==> src/rtl/pc_unit_if.sv <==
// -----------------------------------------------------------------------------
// pc_unit_if
//   Bundles the control-unit / fetch-side signals of the program-counter unit.
//   master : control side (drives requests and target, observes PC and status)
//   slave  : pc_unit (consumes requests, drives PC and status)
//   Signals:
//     Enter            operator switch, asynchronous, level change = one event
//     Input / Output   current instruction is an I/O read / write
//     stall            hold PC and all state this cycle
//     branch_taken     load target
//     jump             load target
//     call             push pc+1, load target
//     ret              pop return address into PC
//     target           branch / jump / call destination
//     pc               registered program counter
//     pc_plus1         combinational pc+1 (wraps)
//     io_waiting       registered, high while waiting for an enter event
//     stack_overflow   sticky, call while stack full
//     stack_underflow  sticky, ret while stack empty
// -----------------------------------------------------------------------------
interface pc_unit_if #(
    parameter int ADDR_WIDTH = 32
);
    logic                  Enter;
    logic                  Input;
    logic                  Output;
    logic                  stall;
    logic                  branch_taken;
    logic                  jump;
    logic                  call;
    logic                  ret;
    logic [ADDR_WIDTH-1:0] target;
    logic [ADDR_WIDTH-1:0] pc;
    logic [ADDR_WIDTH-1:0] pc_plus1;
    logic                  io_waiting;
    logic                  stack_overflow;
    logic                  stack_underflow;

    modport master (
        output Enter, Input, Output, stall, branch_taken, jump, call, ret, target,
        input  pc, pc_plus1, io_waiting, stack_overflow, stack_underflow
    );

    modport slave (
        input  Enter, Input, Output, stall, branch_taken, jump, call, ret, target,
        output pc, pc_plus1, io_waiting, stack_overflow, stack_underflow
    );
endinterface

==> src/rtl/pc_unit.sv <==
// -----------------------------------------------------------------------------
// pc_unit
//   Program-counter unit: registers the next PC (sequential, branch, jump,
//   call, return), keeps a hardware return-address stack, honours a pipeline
//   stall and freezes the PC during I/O instructions until the operator
//   toggles the Enter switch.
//   Ports:
//     clk    rising-edge clock
//     reset  asynchronous, active-high reset
//     bus    pc_unit_if.slave (requests in; pc, pc_plus1, status out)
// -----------------------------------------------------------------------------
module pc_unit #(
    parameter int                    ADDR_WIDTH   = 32,
    parameter logic [ADDR_WIDTH-1:0] RESET_VECTOR = '0,
    parameter int                    STACK_DEPTH  = 4,
    parameter int                    SYNC_STAGES  = 2
) (
    input  logic           clk,
    input  logic           reset,
    pc_unit_if.slave       bus
);

    // sp counts 0..STACK_DEPTH inclusive, so it needs one code beyond the depth
    localparam int SP_W = $clog2(STACK_DEPTH + 1);

    localparam logic [ADDR_WIDTH-1:0] PC_ONE  = {{(ADDR_WIDTH-1){1'b0}}, 1'b1};
    localparam logic [SP_W-1:0]       SP_ONE  = {{(SP_W-1){1'b0}}, 1'b1};
    localparam logic [SP_W-1:0]       SP_ZERO = {SP_W{1'b0}};
    localparam logic [SP_W-1:0]       SP_FULL = SP_W'(STACK_DEPTH);

    typedef enum logic [0:0] {
        RUN     = 1'b0,
        IO_WAIT = 1'b1
    } state_t;

    state_t                  state_q, state_d;
    logic [ADDR_WIDTH-1:0]   pc_q, pc_d;
    logic [SP_W-1:0]         sp_q, sp_d;
    logic [ADDR_WIDTH-1:0]   stack_q [STACK_DEPTH];
    logic [ADDR_WIDTH-1:0]   stack_d [STACK_DEPTH];
    logic                    overflow_q, overflow_d;
    logic                    underflow_q, underflow_d;
    logic                    io_waiting_q, io_waiting_d;
    logic [SYNC_STAGES-1:0]  sync_q, sync_d;
    logic                    enter_q, enter_d;

    logic                    enter_s;
    logic                    enter_evt_s;
    logic                    io_req_s;
    logic [ADDR_WIDTH-1:0]   pc_plus1_s;
    logic [SP_W-1:0]         sp_dec_s;
    logic [ADDR_WIDTH-1:0]   pop_val_s;

    assign enter_s     = sync_q[SYNC_STAGES-1];
    assign enter_evt_s = enter_s ^ enter_q;
    assign io_req_s    = bus.Input | bus.Output;
    assign pc_plus1_s  = pc_q + PC_ONE;
    assign sp_dec_s    = sp_q - SP_ONE;

    assign bus.pc              = pc_q;
    assign bus.pc_plus1        = pc_plus1_s;
    assign bus.io_waiting      = io_waiting_q;
    assign bus.stack_overflow  = overflow_q;
    assign bus.stack_underflow = underflow_q;

    // Enter synchroniser and edge-detect history; these advance every cycle,
    // even under stall, so toggles seen outside a wait are simply consumed.
    always_comb begin
        sync_d  = {sync_q[SYNC_STAGES-2:0], bus.Enter};
        enter_d = enter_s;
    end

    // Top-of-stack read mux (entry sp-1)
    always_comb begin
        pop_val_s = {ADDR_WIDTH{1'b0}};
        for (int i = 0; i < STACK_DEPTH; i++) begin
            pop_val_s = (SP_W'(i) == sp_dec_s) ? stack_q[i] : pop_val_s;
        end
    end

    // State and datapath registers
    always_ff @(posedge clk or posedge reset) begin
        if (reset) begin
            state_q      <= RUN;
            pc_q         <= RESET_VECTOR;
            sp_q         <= SP_ZERO;
            overflow_q   <= 1'b0;
            underflow_q  <= 1'b0;
            io_waiting_q <= 1'b0;
            sync_q       <= {SYNC_STAGES{1'b0}};
            enter_q      <= 1'b0;
            for (int i = 0; i < STACK_DEPTH; i++) begin
                stack_q[i] <= {ADDR_WIDTH{1'b0}};
            end
        end else begin
            state_q      <= state_d;
            pc_q         <= pc_d;
            sp_q         <= sp_d;
            overflow_q   <= overflow_d;
            underflow_q  <= underflow_d;
            io_waiting_q <= io_waiting_d;
            sync_q       <= sync_d;
            enter_q      <= enter_d;
            for (int i = 0; i < STACK_DEPTH; i++) begin
                stack_q[i] <= stack_d[i];
            end
        end
    end

    // FSM next-state logic
    always_comb begin
        state_d = state_q;
        case (state_q)
            RUN: begin
                if (bus.stall) begin
                    state_d = RUN;
                end else if (io_req_s && !enter_evt_s) begin
                    state_d = IO_WAIT;
                end else begin
                    state_d = RUN;
                end
            end
            IO_WAIT: begin
                if (bus.stall) begin
                    state_d = IO_WAIT;
                end else if (enter_evt_s) begin
                    state_d = RUN;
                end else if (!io_req_s) begin
                    // I/O request withdrawn while waiting: abandon the wait
                    state_d = RUN;
                end else begin
                    state_d = IO_WAIT;
                end
            end
            default: begin
                state_d = RUN;
            end
        endcase
    end

    // FSM output / datapath logic: next PC, stack and sticky flags
    always_comb begin
        pc_d         = pc_q;
        sp_d         = sp_q;
        stack_d      = stack_q;
        overflow_d   = overflow_q;
        underflow_d  = underflow_q;
        io_waiting_d = (state_d == IO_WAIT);
        case (state_q)
            RUN: begin
                if (bus.stall) begin
                    pc_d = pc_q;
                end else if (io_req_s) begin
                    // an event already pending lets the I/O instruction retire now
                    if (enter_evt_s) begin
                        pc_d = pc_plus1_s;
                    end else begin
                        pc_d = pc_q;
                    end
                end else if (bus.ret) begin
                    if (sp_q != SP_ZERO) begin
                        pc_d = pop_val_s;
                        sp_d = sp_dec_s;
                    end else begin
                        pc_d        = pc_plus1_s;
                        underflow_d = 1'b1;
                    end
                end else if (bus.call) begin
                    pc_d = bus.target;
                    if (sp_q < SP_FULL) begin
                        for (int i = 0; i < STACK_DEPTH; i++) begin
                            stack_d[i] = (SP_W'(i) == sp_q) ? pc_plus1_s : stack_q[i];
                        end
                        sp_d = sp_q + SP_ONE;
                    end else begin
                        overflow_d = 1'b1;
                    end
                end else if (bus.jump || bus.branch_taken) begin
                    pc_d = bus.target;
                end else begin
                    pc_d = pc_plus1_s;
                end
            end
            IO_WAIT: begin
                if (!bus.stall && enter_evt_s) begin
                    pc_d = pc_plus1_s;
                end else begin
                    pc_d = pc_q;
                end
            end
            default: begin
                pc_d = pc_q;
            end
        endcase
    end

endmodule

==> src/flat_wrapper.sv <==
// flat-port wrapper written by rule: the top's interface ports become plain ports
module pc_unit_flat 
#(
    parameter int                    ADDR_WIDTH   = 32,
    parameter logic [ADDR_WIDTH-1:0] RESET_VECTOR = '0,
    parameter int                    STACK_DEPTH  = 4,
    parameter int                    SYNC_STAGES  = 2
)
  (clk, reset, bus_Enter, bus_Input, bus_Output, bus_stall, bus_branch_taken, bus_jump, bus_call, bus_ret, bus_target, bus_pc, bus_pc_plus1, bus_io_waiting, bus_stack_overflow, bus_stack_underflow);
  pc_unit_if #(.ADDR_WIDTH(ADDR_WIDTH)) bus_i ();
  input  logic clk;
  input  logic reset;
  input wire logic [$bits(bus_i.Enter)-1:0] bus_Enter;
  input wire logic [$bits(bus_i.Input)-1:0] bus_Input;
  input wire logic [$bits(bus_i.Output)-1:0] bus_Output;
  input wire logic [$bits(bus_i.stall)-1:0] bus_stall;
  input wire logic [$bits(bus_i.branch_taken)-1:0] bus_branch_taken;
  input wire logic [$bits(bus_i.jump)-1:0] bus_jump;
  input wire logic [$bits(bus_i.call)-1:0] bus_call;
  input wire logic [$bits(bus_i.ret)-1:0] bus_ret;
  input wire logic [$bits(bus_i.target)-1:0] bus_target;
  output wire logic [$bits(bus_i.pc)-1:0] bus_pc;
  output wire logic [$bits(bus_i.pc_plus1)-1:0] bus_pc_plus1;
  output wire logic [$bits(bus_i.io_waiting)-1:0] bus_io_waiting;
  output wire logic [$bits(bus_i.stack_overflow)-1:0] bus_stack_overflow;
  output wire logic [$bits(bus_i.stack_underflow)-1:0] bus_stack_underflow;
  assign bus_i.Enter = bus_Enter;
  assign bus_i.Input = bus_Input;
  assign bus_i.Output = bus_Output;
  assign bus_i.stall = bus_stall;
  assign bus_i.branch_taken = bus_branch_taken;
  assign bus_i.jump = bus_jump;
  assign bus_i.call = bus_call;
  assign bus_i.ret = bus_ret;
  assign bus_i.target = bus_target;
  assign bus_pc = bus_i.pc;
  assign bus_pc_plus1 = bus_i.pc_plus1;
  assign bus_io_waiting = bus_i.io_waiting;
  assign bus_stack_overflow = bus_i.stack_overflow;
  assign bus_stack_underflow = bus_i.stack_underflow;
  pc_unit #(.ADDR_WIDTH(ADDR_WIDTH), .RESET_VECTOR(RESET_VECTOR), .STACK_DEPTH(STACK_DEPTH), .SYNC_STAGES(SYNC_STAGES)) u_core (.clk(clk), .reset(reset), .bus(bus_i));
endmodule
==> config.mk <==
export PLATFORM = asap7
export DESIGN_NAME = pc_unit_flat
export DESIGN_NICKNAME = d
export VERILOG_FILES = /design/src/rtl/pc_unit_if.sv /design/src/rtl/pc_unit.sv /design/src/flat_wrapper.sv
export SDC_FILE = /design/constraint.sdc
export NUM_CORES = 1
export LEC_CHECK = 0
export BUFFER_PORTS_ARGS = -buffer_cell BUFx3_ASAP7_75t_R
export CAP_MARGIN = 10
export CORE_MARGIN = 1
export CORE_UTILIZATION = 60
export CORNER = BC
export DETAILED_ROUTE_END_ITERATION = 8
export PLACE_DENSITY = 0.88
export SYNTH_ARGS = -nofsm -noshare
export SYNTH_HDL_FRONTEND = slang
export SYNTH_SLANG_ARGS = --single-unit
export TNS_END_PERCENT = 10
==> constraint.sdc <==
# times in ps, capacitances in fF
create_clock -name clk -period 490 [get_ports clk]
set_input_delay 73.5 -clock clk [delete_from_list [all_inputs] [get_ports clk]]
set_output_delay 73.5 -clock clk [all_outputs]
set_load 2 [all_outputs]
# Word-level counts from Yosys, hierarchy flattened
# Index checks and enable logic that the tools add are counted.
[word_totals] mem_bits_rw=0 inputBits=42 regBits=169 rom_bits=0 memories=0 latch_bits=0
[classes] addsub=3 multipliers=0 div=0 bitwise=8 shift=0 order_cmp=1 eq_ne=10 mux=23 n_reduce_logical=18
[ops] op="32-bit 2-to-1 mux" count=12
[ops] op="32-bit case mux with 2 select lines" count=1
[ops] op="32-bit by 1-bit adder with 32-bit output (second input constant)" count=1
[ops] op="7-bit AND reduction" count=4
[ops] op="2-bit by 3-bit == test with 1-bit output (first input constant)" count=4
[ops] op="3-bit 2-to-1 mux" count=4
[ops] op="6-bit AND reduction" count=2
[ops] op="1-bit by 3-bit == test with 1-bit output (first input constant)" count=2
[ops] op="3-bit zero test" count=2
[ops] op="1-bit NOT" count=6
[ops] op="1-bit 2-to-1 mux" count=5
[ops] op="5-bit AND reduction" count=1
[ops] op="2-bit inequality test (second input constant)" count=2
[ops] op="2-bit nonzero test" count=2
[ops] op="3-bit by 1-bit adder with 3-bit output (second input constant)" count=1
[ops] op="3-bit < comparator (second input constant)" count=1
[ops] op="3-bit by 2-bit inequality test with 1-bit output (second input constant)" count=1
[ops] op="3-bit AND reduction" count=1
[ops] op="3-bit nonzero test" count=1
[ops] op="3-bit by 1-bit subtractor with 3-bit output (second input constant)" count=1
[ops] op="1-bit logical AND" count=2
[ops] op="1-bit zero test" count=2
[ops] op="2-bit by 1-bit inequality test with 1-bit output (second input constant)" count=1
[ops] op="1-bit case mux with 2 select lines" count=1
[ops] op="other kinds (3)" count=3

# Longest topological paths before layout
# Gate-level depths: netlist of the first run.
[depth] word_depth=11 ltp_mapped=9

# Worst setup path before layout of the first run
# Ideal clock, no wire load.
[synth_path] path_kind="reg-to-output" startpoint="reg u_core.pc_q[0], in the netlist u_core.bus.pc[0]" endpoint="out bus_pc_plus1[31]" setup_slack_ps=158.7 arrival_time_ps=257.8 required_ps=416.5 stages_incl_launch_ff=9 cell_sequence="DFFASRHQNx1 -> BUFx6f -> OR5x1 -> OR3x1 -> BUFx3 -> OR4x1 -> BUFx6f -> OR4x1 -> XNOR2x1"
[synth_via] elab_chain_len=1
[synth_rtl] element="start, declared" line="pc_unit.sv:37" rtl="logic [ADDR_WIDTH-1:0] pc_q, pc_d;"
[synth_rtl] element="start signal, assigned" line="pc_unit.sv:97" rtl="pc_q <= pc_d;"
[synth_rtl] element="32-bit by 1-bit adder with 32-bit output" line="pc_unit.sv:57" rtl="assign pc_plus1_s = pc_q + PC_ONE;"
[synth_rtl] element="end, declared" line="flat_wrapper.sv:23" rtl="output wire logic [$bits(bus_i.pc_plus1)-1:0] bus_pc_plus1;"
# No other way between the ends.

# Worst setup path in the final report of the first run
[layout_path] startpoint="reg u_core.pc_q[0], in the netlist u_core.bus.pc[0]" endpoint="out bus_pc_plus1[22]"
# The elaborated chain is that of the path after synthesis.

==> results of run 1 <==
## sequential cells by signal, indices dropped and copies added, names as in the netlist
name	cells
u_core.enter_q	1
u_core.bus.stack_underflow	1
u_core.state_q	1
u_core.sync_q	2
u_core.bus.stack_overflow	1
u_core.bus.pc	32
u_core.stack_q	128
u_core.sp_q	3
## metal layers
metal / vias up / global-route usage [%]
M1: 3491 / -
M2: 5505 / 30.6
M3: 992 / 27.8
M4: 95 / 3.25
M5: 0 / 2.77
M6: 0 / 0
M7: - / 0
## stage by stage
stage / setup slack [ps] / hold slack (ps) / power [mW]
floorplan: 98.6 / 30.8 / 1.08
global placement: 92.7 / 31.1 / 1.25
detailed placement: 87.2 / 31.5 / 1.26
CTS: 18.1 / 7.16 / 1.70
global route: 3.01 / 3.72 / 1.75
finish: 8.27 / 5.36 / 1.70
## cells by family after synthesis
| family | Yosys count | synth area share [%] |
|---|---|---|
| compound gates | 328 | 27.5 |
| xor+xnor | 25 | 2.94 |
| buf+inv | 129 | 5.66 |
| flops | 169 | 46.9 |
| other cells | 1 | 0.0320 |
| simple gates | 259 | 17.0 |
## worst min path at each step
| stage | startpoint | to | slack (ps) | cells after the start |
|---|---|---|---|---|
| 3_5_place_dp | u_core.sync_q[0]$_DFF_PP0_ | u_core.sync_q[1]$_DFF_PP0_ | 32 | 1 |
| 3_3_place_gp | u_core.sync_q[0]$_DFF_PP0_ | u_core.sync_q[1]$_DFF_PP0_ | 31 | 1 |
| 5_1_grt | bus_Enter | u_core.sync_q[0]$_DFF_PP0_ | 4 | 1 |
| 2_1_floorplan | u_core.sync_q[0]$_DFF_PP0_ | u_core.sync_q[1]$_DFF_PP0_ | 31 | 1 |
| 6_report | bus_Enter | u_core.sync_q[0]$_DFF_PP0_ | 5 | 1 |
| 4_1_cts | bus_Enter | u_core.sync_q[0]$_DFF_PP0_ | 7 | 1 |
## layout make-up
cell class,instances,area [sq um],area share [%]
timing repair buffer,121,11.2,7.08
tap,110,3.21,2.02
multi-input combinational,612,65.0,41.0
clock buffer,20,3.91,2.46
inverter,63,2.78,1.76
tie,169,7.39,4.66
sequential,169,64.1,40.4
clock inverter,12,1.06,0.671
## synth_stat cells, types with 3 or more instances
cell	instances	area, sq um
NOR2x1	61	5.34
OAI22x1	42	6.12
AO222x2	3	0.525
AO21x1	89	7.79
OAI21x1	10	1.17
OA211x2	11	1.28
OR4x1	9	0.919
OA22x2	15	2.19
AND2x2	29	2.54
OR3x1	32	2.80
AOI21x1	6	0.700
DFFASRHQNx1	169	64.1
AND3x1	13	1.14
OR2x2	11	0.962
NAND2x1	95	8.31
XNOR2x2	23	3.69
OA31x2	7	1.53
OR5x1	3	0.350
BUFx2	62	4.52
AOI22x1	5	0.729
AO221x1	21	3.06
INVx1	63	2.76
AO32x1	10	1.17
NOR3x1	4	0.642
OA21x2	106	10.8
## power by group through the flow
| stage | Combinational (mW) | Clock [mW] | Sequential, mW |
|---|---|---|---|
| CTS | 0.669 | 0.451 | 0.582 |
| global placement | 0.662 | 0 | 0.590 |
| finish | 0.671 | 0.451 | 0.583 |
| detailed placement | 0.666 | 0 | 0.593 |
| floorplan | 0.504 | 0 | 0.573 |
| global route | 0.695 | 0.467 | 0.586 |
## worst max-delay path, stage by stage, from the launching register on
cell         delay [ps]
DFFASRHQNx1          64
OR5x1                51
OR3x1                47
OR4x1                71
BUFx3                36
OR3x1                23
AND2x2               21
BUFx3                16
==> out/results.txt, run 1 <==
Critical path data arrival time: 408 ps
Clk sinks: 169
Fin area: 159 sq um
Clock Tree Root: BUFx4
Gr ovfl total: 0
CP Max Fanout: 16
Minimum clock period: 482 ps
Switching share of power: 36.4%
Main synth FF type: DFFASRHQNx1
DRT M2 WL: 932 um
Hold Fails Final Rpt: 0
Ys Warns: 1
Syn_area_per_cell: 0.150 sq um
VDD IR max: 5.22 mV
Async set-reset flop share out of synthesis: 100%
Core Box Area: 224 sq um
MaxCap Viol Count: 0
Pwr Density: 10700 nW/um^2
WP data required: 417 ps
Worst-Margin Slew: 198 ps
Setup crit start: u_core.bus.pc[0]$_DFFE_PP0P_
Placement Cell Area: 153 sq um
Final std cells w/o fill: 1276
Area added between synthesis and finish: 16.0%
Max Freq: 2080 MHz
Rows: 55
Sum Neg Setup Slack: 0 ps
Final nets: 1195
RePlAce Congestion: 0.576
Flop-to-flop setup slack: 136 ps
Max Slew Vio Count: 0
Post-layout util: 70.9%
Die H: 17.1 um
H-Tree Depth: 4
Clock share of power: 26.5%
Post-synth cell types: 34
Logic pwr share: 39.4%
Worst-path clk slew: 16 ps
DR WL M4: 515 um
Yosys reg bits: 169
Routed WL: 3120 um
Setup Skew: 5.64 ps
Die width: 17.1 um
Via Count: 10100
Placed Instances: 1243
Internal power: 1.08 mW
Largest net degree at the start of global routing: 81
Startpoint Class: flip-flop
Part of the power in registers: 34.2%
I/O Pins: 109
Final Cycle Share: 98.3%
# hold bufs at CTS: 0
R2r endpoint: u_core.stack_q[88]$_DFFE_PP0P_
Register area share after synthesis: 46.9%
Most frequent cells in the layout: DFFASRHQNx1, TIEHIx1, BUFx3, OA21x2, NAND2x1
Setup violations, final: 0
GRT Util Overall: 13.1%
Routed vias/inst: 7.90
Clk Latency, worst-skew pair: 65 ps
M3 Routed Length: 1590 um
Initial Util: 61.1%
Worst min path class: in2reg
CP Capture Type: output pin
Share of post-route cells with drive strength above 1: 31.2%
Starting DRT DRC Count: 281
Vias in the first global route: 9247
Leak: 89.9 nW
Crit Reg-Reg Startpoint: u_core.bus.pc[0]$_DFFE_PP0P_
Max-slew headroom: 38.1%
Run status: completed
CTS tree: built
Mapped Cells: 911
First-pass GRT wire length: 4830 um
Detailed placement HPWL: 2030 um
RSZ-0062 raised after global routing: no
Clock buffer depth: 2
Die area: 292 sq um
Inserted Diodes: 0
Post-CTS Setup Repair Bufs: 0
DR DRC count: 0
Cts bufs inserted: 17
First-pass DRT Iterations: 4
Worst R2R Path Depth: 7
Routed Antenna Nets: 0
Net Switching: 0.620 mW
Wire per inst: 2.45 um
Synthesized area: 137 sq um
Post_cts resized: 0
Fill cells: 1083
CP endpoint: bus_pc_plus1[22]
IO buf count: 108
Setup Crit Path Kind: reg2out
Max Used Layer: M5
Power figures use the tool's default switching activity.
==> run 2: changes to the inputs <==
--- a/config.mk
+++ b/config.mk
@@ -5,13 +5,13 @@
 export SDC_FILE = /design/constraint.sdc
 export NUM_CORES = 1
 export LEC_CHECK = 0
-export BUFFER_PORTS_ARGS = -buffer_cell BUFx3_ASAP7_75t_R
 export CAP_MARGIN = 10
 export CORE_MARGIN = 1
 export CORE_UTILIZATION = 60
 export CORNER = BC
 export DETAILED_ROUTE_END_ITERATION = 8
-export PLACE_DENSITY = 0.88
+export DONT_BUFFER_PORTS = 1
+export PLACE_DENSITY = 0.83
 export SYNTH_ARGS = -nofsm -noshare
 export SYNTH_HDL_FRONTEND = slang
 export SYNTH_SLANG_ARGS = --single-unit
==> run 2 against run 1 <==
  * Total power fell by 7.3%
  * Sequential share of layout area rose by 2.5 points
  * Sequential power barely moved
  * Final cell count fell by 8.5%
  * Die area did not move
  * Worst setup slack improved by 22 ps
  * Register-to-register slack got worse by 6 ps
  * Design area fell by 5.7%
  * Critical path depth fell by 1
  * Global-route usage fell by 0.43 points
  * Sequential cell count did not move
  * Critical path type unchanged
==> out/results.txt, run 2 (same netlist as run 1, synthesis figures left out) <==
Setup violations, final: 0 (unchanged)
Max FFs per register: 128 (unchanged)
Sum Neg Setup Slack: 0 ps (unchanged)
RSZ-0062 raised after global routing: no
Setup Skew: 5.14 ps (-0.502 ps)
Pre-CTS WS: 103 ps (+15.5 ps)
Final std cells w/o fill: 1167 (-8.5%)
Max Slew Vio Count: 0 (unchanged)
GRT Util Overall: 12.7% (-0.43 points)
Flop-to-flop setup slack: 130 ps (-6 ps)
Worst R2R Path Depth: 7 (unchanged)
R2r endpoint: u_core.bus.pc[20]$_DFFE_PP0P_
Via Count: 9435 (-6.4%)
Placed Instances: 1134 (-8.8%)
Run status: completed
Most frequent cells in the layout: DFFASRHQNx1, TIEHIx1, OA21x2, NAND2x1, AO21x1
Worst-path clk slew: 14 ps (-2 ps)
DR DRC count: 0 (unchanged)
IO buf count: 0 (-100%)
Crit Reg-Reg Startpoint: u_core.bus.pc[0]$_DFFE_PP0P_
Cts bufs inserted: 17 (unchanged)
First-pass GRT wire length: 4610 um (-4.7%)
Wire per inst: 2.59 um (+6.1%)
I/O Pins: 109 (unchanged)
Inserted Diodes: 0 (unchanged)
CTS tree: built
Largest Register: u_core.stack_q
H-Tree Depth: 4 (unchanged)
RePlAce Congestion: 0.590 (+2.4%)
Setup Crit Path Kind: reg2out
Routed WL: 3030 um (-2.9%)
Routed Antenna Nets: 0 (unchanged)
Worst min path class: in2async
Startpoint Class: flip-flop
Clk Latency, worst-skew pair: 65 ps (about the same)
WP data required: 417 ps (about the same)
Die area: 292 sq um (unchanged)
Setup WS post-layout: 29.8 ps (+21.5 ps)
Initial Util: 61.1% (unchanged)
Critical path data arrival time: 387 ps (-22 ps)
Clock buffer depth: 2 (unchanged)
Design Power: 1.58 mW (-7.3%)
Rows: 55 (unchanged)
Post-CTS Setup Repair Bufs: 0 (unchanged)
Max Freq: 2170 MHz (+4.7%)
First-pass DRT Iterations: 4 (unchanged)
Largest net degree at the start of global routing: 92 (+14%)
Die width: 17.1 um (unchanged)
CP Max Fanout: 13 (-3)
Die H: 17.1 um (unchanged)
Share of post-route cells with drive strength above 1: 24.1% (-7.1 points)
Leak: 81.2 nW (-9.6%)
Routed vias/inst: 8.08 (+2.3%)
Clk sinks: 169 (unchanged)
Clock Tree Root: BUFx4
Core Box Area: 224 sq um (unchanged)
MaxCap Viol Count: 0 (unchanged)
Detailed placement HPWL: 1990 um (-1.6%)
CP Capture Type: output pin
Final nets: 1086 (-9.1%)
Max-slew headroom: 39.9% (+1.8 points)
Minimum clock period: 460 ps (-21.5 ps)
Pwr Density: 10600 nW/um^2 (-1.7%)
VDD IR max: 4.32 mV (-17%)
Area added between synthesis and finish: 9.36%
Final Cycle Share: 93.9% (-4.4 points)
Starting DRT DRC Count: 325 (+16%)
Vias in the first global route: 8359 (-9.6%)
Gr ovfl total: 0 (unchanged)
Worst-Margin Slew: 192 ps (-5.90 ps)
Hold Fails Final Rpt: 0 (unchanged)
run 2: cell type report:
cell class / count / area, sq um
flip-flops and latches: 169 / 64.1
clock buffers: 20 / 3.91
inverters: 63 / 2.78
multi-input cells: 612 / 65.0
well taps: 110 / 3.21
tie cells: 169 / 7.39
repair buffers: 12 / 1.33
fillers: 1115 / 74.2
clock inverters: 12 / 1.85
run 2: where the power goes:
group	total, mW	switching (mW)	internal, mW
registers	0.583	0.0744	0.508
logic	0.534	0.303	0.231
clock network	0.463	0.222	0.241
run 2: what timing repair did:
action / in CTS / in global routing
gates resized for setup: 0 / 0
hold buffers: 1 / 0
endpoints found under the hold margin: 1 / 0
run 2: through the flow:
stage	instance area [sq um]	util, %	hold WS [ps]
after floorplan	144	-	30.8
after global placement	144	64.2	31.0
after detailed placement	144	64.2	31.4
after CTS	150	66.8	5.57
after global routing	150	66.8	3.35
final	150	66.8	5.21
run 2: critical path, cell delays in order (launching register included):
cell and delay [ps]:
DFFASRHQNx1 67, OR5x1 51, OR3x1 47, OR4x1 65
BUFx3 36, OR3x1 24, AND2x2 23
run 2: routing by layer:
| metal | global-route usage [%] | vias to the layer above | wire (um) | share of wire [%] |
|---|---|---|---|---|
| M3 | 25.0 | 824 | 1470 | 48 |
| M2 | 29.4 | 5242 | 960 | 32 |
| M1 | - | 3273 | - | - |
| M4 | 5.49 | 96 | 495 | 16 |
| M7 | 0 | - | 0 | 0 |
| M6 | 0 | 0 | 0 | 0 |
| M5 | 2.87 | 0 | 103 | 3.4 |
run 2: how the worst max path moves through the flow:
stage	startpoint	to	slack [ps]	cells after the start
6_report	u_core.bus.pc[0]$_DFFE_PP0P_	bus_pc_plus1[22]	30	6
5_1_grt	u_core.bus.pc[0]$_DFFE_PP0P_	bus_pc_plus1[22]	21	6
4_1_cts	u_core.bus.pc[0]$_DFFE_PP0P_	bus_pc_plus1[22]	34	6
3_5_place_dp	u_core.bus.pc[0]$_DFFE_PP0P_	bus_pc_plus1[22]	103	6
3_3_place_gp	u_core.bus.pc[0]$_DFFE_PP0P_	bus_pc_plus1[22]	104	6
2_1_floorplan	reset	u_core.bus.pc[0]$_DFFE_PP0P_	99	1
==> run 3: changes to the inputs <==
--- a/config.mk
+++ b/config.mk
@@ -6,12 +6,14 @@
 export NUM_CORES = 1
 export LEC_CHECK = 0
 export CAP_MARGIN = 10
+export CELL_PAD_IN_SITES_DETAIL_PLACEMENT = 1
+export CELL_PAD_IN_SITES_GLOBAL_PLACEMENT = 1
 export CORE_MARGIN = 1
-export CORE_UTILIZATION = 60
+export CORE_UTILIZATION = 52
 export CORNER = BC
 export DETAILED_ROUTE_END_ITERATION = 8
 export DONT_BUFFER_PORTS = 1
-export PLACE_DENSITY = 0.83
+export PLACE_DENSITY = 0.87
 export SYNTH_ARGS = -nofsm -noshare
 export SYNTH_HDL_FRONTEND = slang
 export SYNTH_SLANG_ARGS = --single-unit
==> run 3 against run 2 <==
  * Hold slack gained 2.6 ps
  * Via count grew 1.8%
  * Wire length grew 9.0%
  * Worst setup slack lost 2.5 ps
  * Clock power shrank 7.6%
  * Sequential share of layout area grew 0.24 points
  * Register-to-register slack is essentially flat
  * Sequential power is essentially flat
  * Largest power group unchanged
  * Largest cell class unchanged
  * Global-route usage shrank 0.66 points
  * First-iteration DRC count shrank 29%
  * Design area shrank 0.56%
==> out/results.txt, run 3 (same netlist as run 1, synthesis figures left out) <==
I/O Pins: 109 (unchanged)
Die width: 18.2 um (+6.6%)
DRT M2 WL: 1080 um (+13%)
CP Max Fanout: 11 (-2)
Cts bufs inserted: 17 (unchanged)
Core Box Area: 257 sq um (+15%)
First-pass GRT wire length: 4980 um (+8.1%)
Worst-Margin Slew: 227 ps (+34.6 ps)
Setup Skew: 4.81 ps (-0.322 ps)
Run status: completed
Worst min path class: in2reg
Share of post-route cells with drive strength above 1: 24.2% (+0.072 points)
Minimum clock period: 463 ps (+2.55 ps)
Switching share of power: 38.0% (about the same)
Initial Util: 53.2% (-8.0 points)
Clock share of power: 27.6% (-1.7 points)
Max Slew Vio Count: 0 (unchanged)
Fill cells: 1758 (+58%)
CP Capture Type: output pin
Via Count: 9607 (+1.8%)
M3 Routed Length: 1670 um (+13%)
Worst R2R Path Depth: 7 (unchanged)
Vias in the first global route: 8950 (+7.1%)
Critical path data arrival time: 389 ps (+3 ps)
Clk sinks: 169 (unchanged)
Setup violations, final: 0 (unchanged)
H-Tree Depth: 4 (unchanged)
VDD IR max: 4.23 mV (-2.3%)
Routed vias/inst: 8.17 (+1.0%)
Starting DRT DRC Count: 231 (-29%)
Clock Tree Root: BUFx4
Logic pwr share: 34.6% (+0.8 points)
Final hold slack: 7.85 ps (+2.64 ps)
Post-CTS Setup Repair Bufs: 0 (unchanged)
Net Switching: 0.589 mW (-1.8%)
FF+latch area: 64.1 sq um (unchanged)
IO buf count: 0 (unchanged)
Pwr Density: 10400 nW/um^2 (-1.3%)
Design Power: 1.55 mW (-1.9%)
Part of the power in registers: 37.7% (+0.8 points)
Largest net degree at the start of global routing: 81 (-12%)
Post_cts resized: 0 (unchanged)
Routed Antenna Nets: 0 (unchanged)
Max Freq: 2160 MHz (-0.55%)
Gr ovfl total: 0 (unchanged)
RePlAce Congestion: 0.562 (-4.7%)
RSZ-0062 raised after global routing: no
Pre-CTS WS: 101 ps (-2.18 ps)
Final std cells w/o fill: 1176 (+0.77%)
DR DRC count: 0 (unchanged)
WP data required: 417 ps (about the same)
Setup WS post-layout: 27.2 ps (-2.55 ps)
DR WL M4: 453 um (-8.5%)
Placement Cell Area: 144 sq um (+0.22%)
MaxCap Viol Count: 0 (unchanged)
CTS tree: built
Fin area: 149 sq um (-0.56%)
Leak: 80.7 nW (-0.65%)
Internal power: 0.962 mW (-1.9%)
Max FFs per register: 128 (unchanged)
Wire per inst: 2.81 um (+8.2%)
Area added between synthesis and finish: 8.75%
Post-layout util: 57.8% (-9.0 points)
Clk Latency, worst-skew pair: 64 ps (about the same)
GRT Util Overall: 12.1% (-0.66 points)
Largest Register: u_core.stack_q
Sum Neg Setup Slack: 0 ps (unchanged)
Placed Instances: 1145 (+0.97%)
Rows: 59 (+7.3%)
Worst-path clk slew: 14 ps (about the same)
Most frequent cells in the layout: DFFASRHQNx1, TIEHIx1, OA21x2, NAND2x1, AO21x1
Max-slew headroom: 29.1% (-11 points)
Setup Crit Path Kind: reg2out
First-pass DRT Iterations: 4 (unchanged)
Final Cycle Share: 94.4% (+0.52 points)
Inserted Diodes: 0 (unchanged)
Clock buffer depth: 2 (unchanged)
Die H: 18.2 um (+6.6%)
Final nets: 1089 (+0.28%)
Detailed placement HPWL: 2210 um (+11%)
Routed WL: 3300 um (+9.0%)
Multi-input gate area: 65.0 sq um (unchanged)
Die area: 332 sq um (+14%)
Startpoint Class: flip-flop
WHS Path Cells: 1
Hold Fails Final Rpt: 0 (unchanged)
[run 3: cell types whose count changed in the layout (fill, tap and decap cells not counted), sizes merged]
cell | before | now
INV | 72 | 73
BUF | 32 | 35
CKINVDC | 3 | 0
[run 3: timing repair]
action,4_1_cts,5_1_grt
hold buffers,1,0
endpoints found under the hold margin,1,0
endpoints found under the setup margin,0,0
[run 3: per-layer routing]
layer	vias up	part of all wire [%]	track usage (%)
M1	3277	-	-
M2	5504	33	27.1
M3	730	50	25.3
M4	96	14	4.27
M5	0	3.1	2.39
M6	0	0	0
M7	-	0	0
[run 3: critical path: stages (launching register included)]
cell,delay [ps]
DFFASRHQNx1,67
OR5x1,52
OR3x1,47
OR4x1,62
BUFx3,36
OR3x1,26
AND2x2,22
[run 3: power groups by stage]
stage               clock network, mW  logic (mW)  registers (mW)
floorplan                           0       0.504           0.573
global placement                    0       0.533           0.592
detailed placement                  0       0.537           0.594
CTS                             0.429       0.539           0.584
global route                    0.443       0.561           0.589
finish                          0.428       0.537           0.585
[run 3: worst paths after layout]
| check | start | to | slack, ps |
|---|---|---|---|
| max in group asynchronous | reset | u_core.stack_q[37]$_DFFE_PP0P_ | 338 |
| max reg2reg | u_core.bus.pc[0]$_DFFE_PP0P_ | u_core.bus.pc[20]$_DFFE_PP0P_ | 129 |
| min reg2reg | u_core.sync_q[0]$_DFF_PP0_ | u_core.sync_q[1]$_DFF_PP0_ | 31 |
| max | u_core.bus.pc[0]$_DFFE_PP0P_ | bus_pc_plus1[22] | 27 |
| min | bus_Enter | u_core.sync_q[0]$_DFF_PP0_ | 8 |
| min in group asynchronous | reset | u_core.bus.pc[9]$_DFFE_PP0P_ | 22 |
[run 3: area by class of cell]
cell class | count | area share [%]
tap | 118 | 2.31
sequential | 169 | 43.1
clock inverter | 10 | 0.578
inverter | 63 | 1.87
multi-input combinational | 612 | 43.7
clock buffer | 20 | 2.52
tie | 169 | 4.97
timing repair buffer | 15 | 0.951
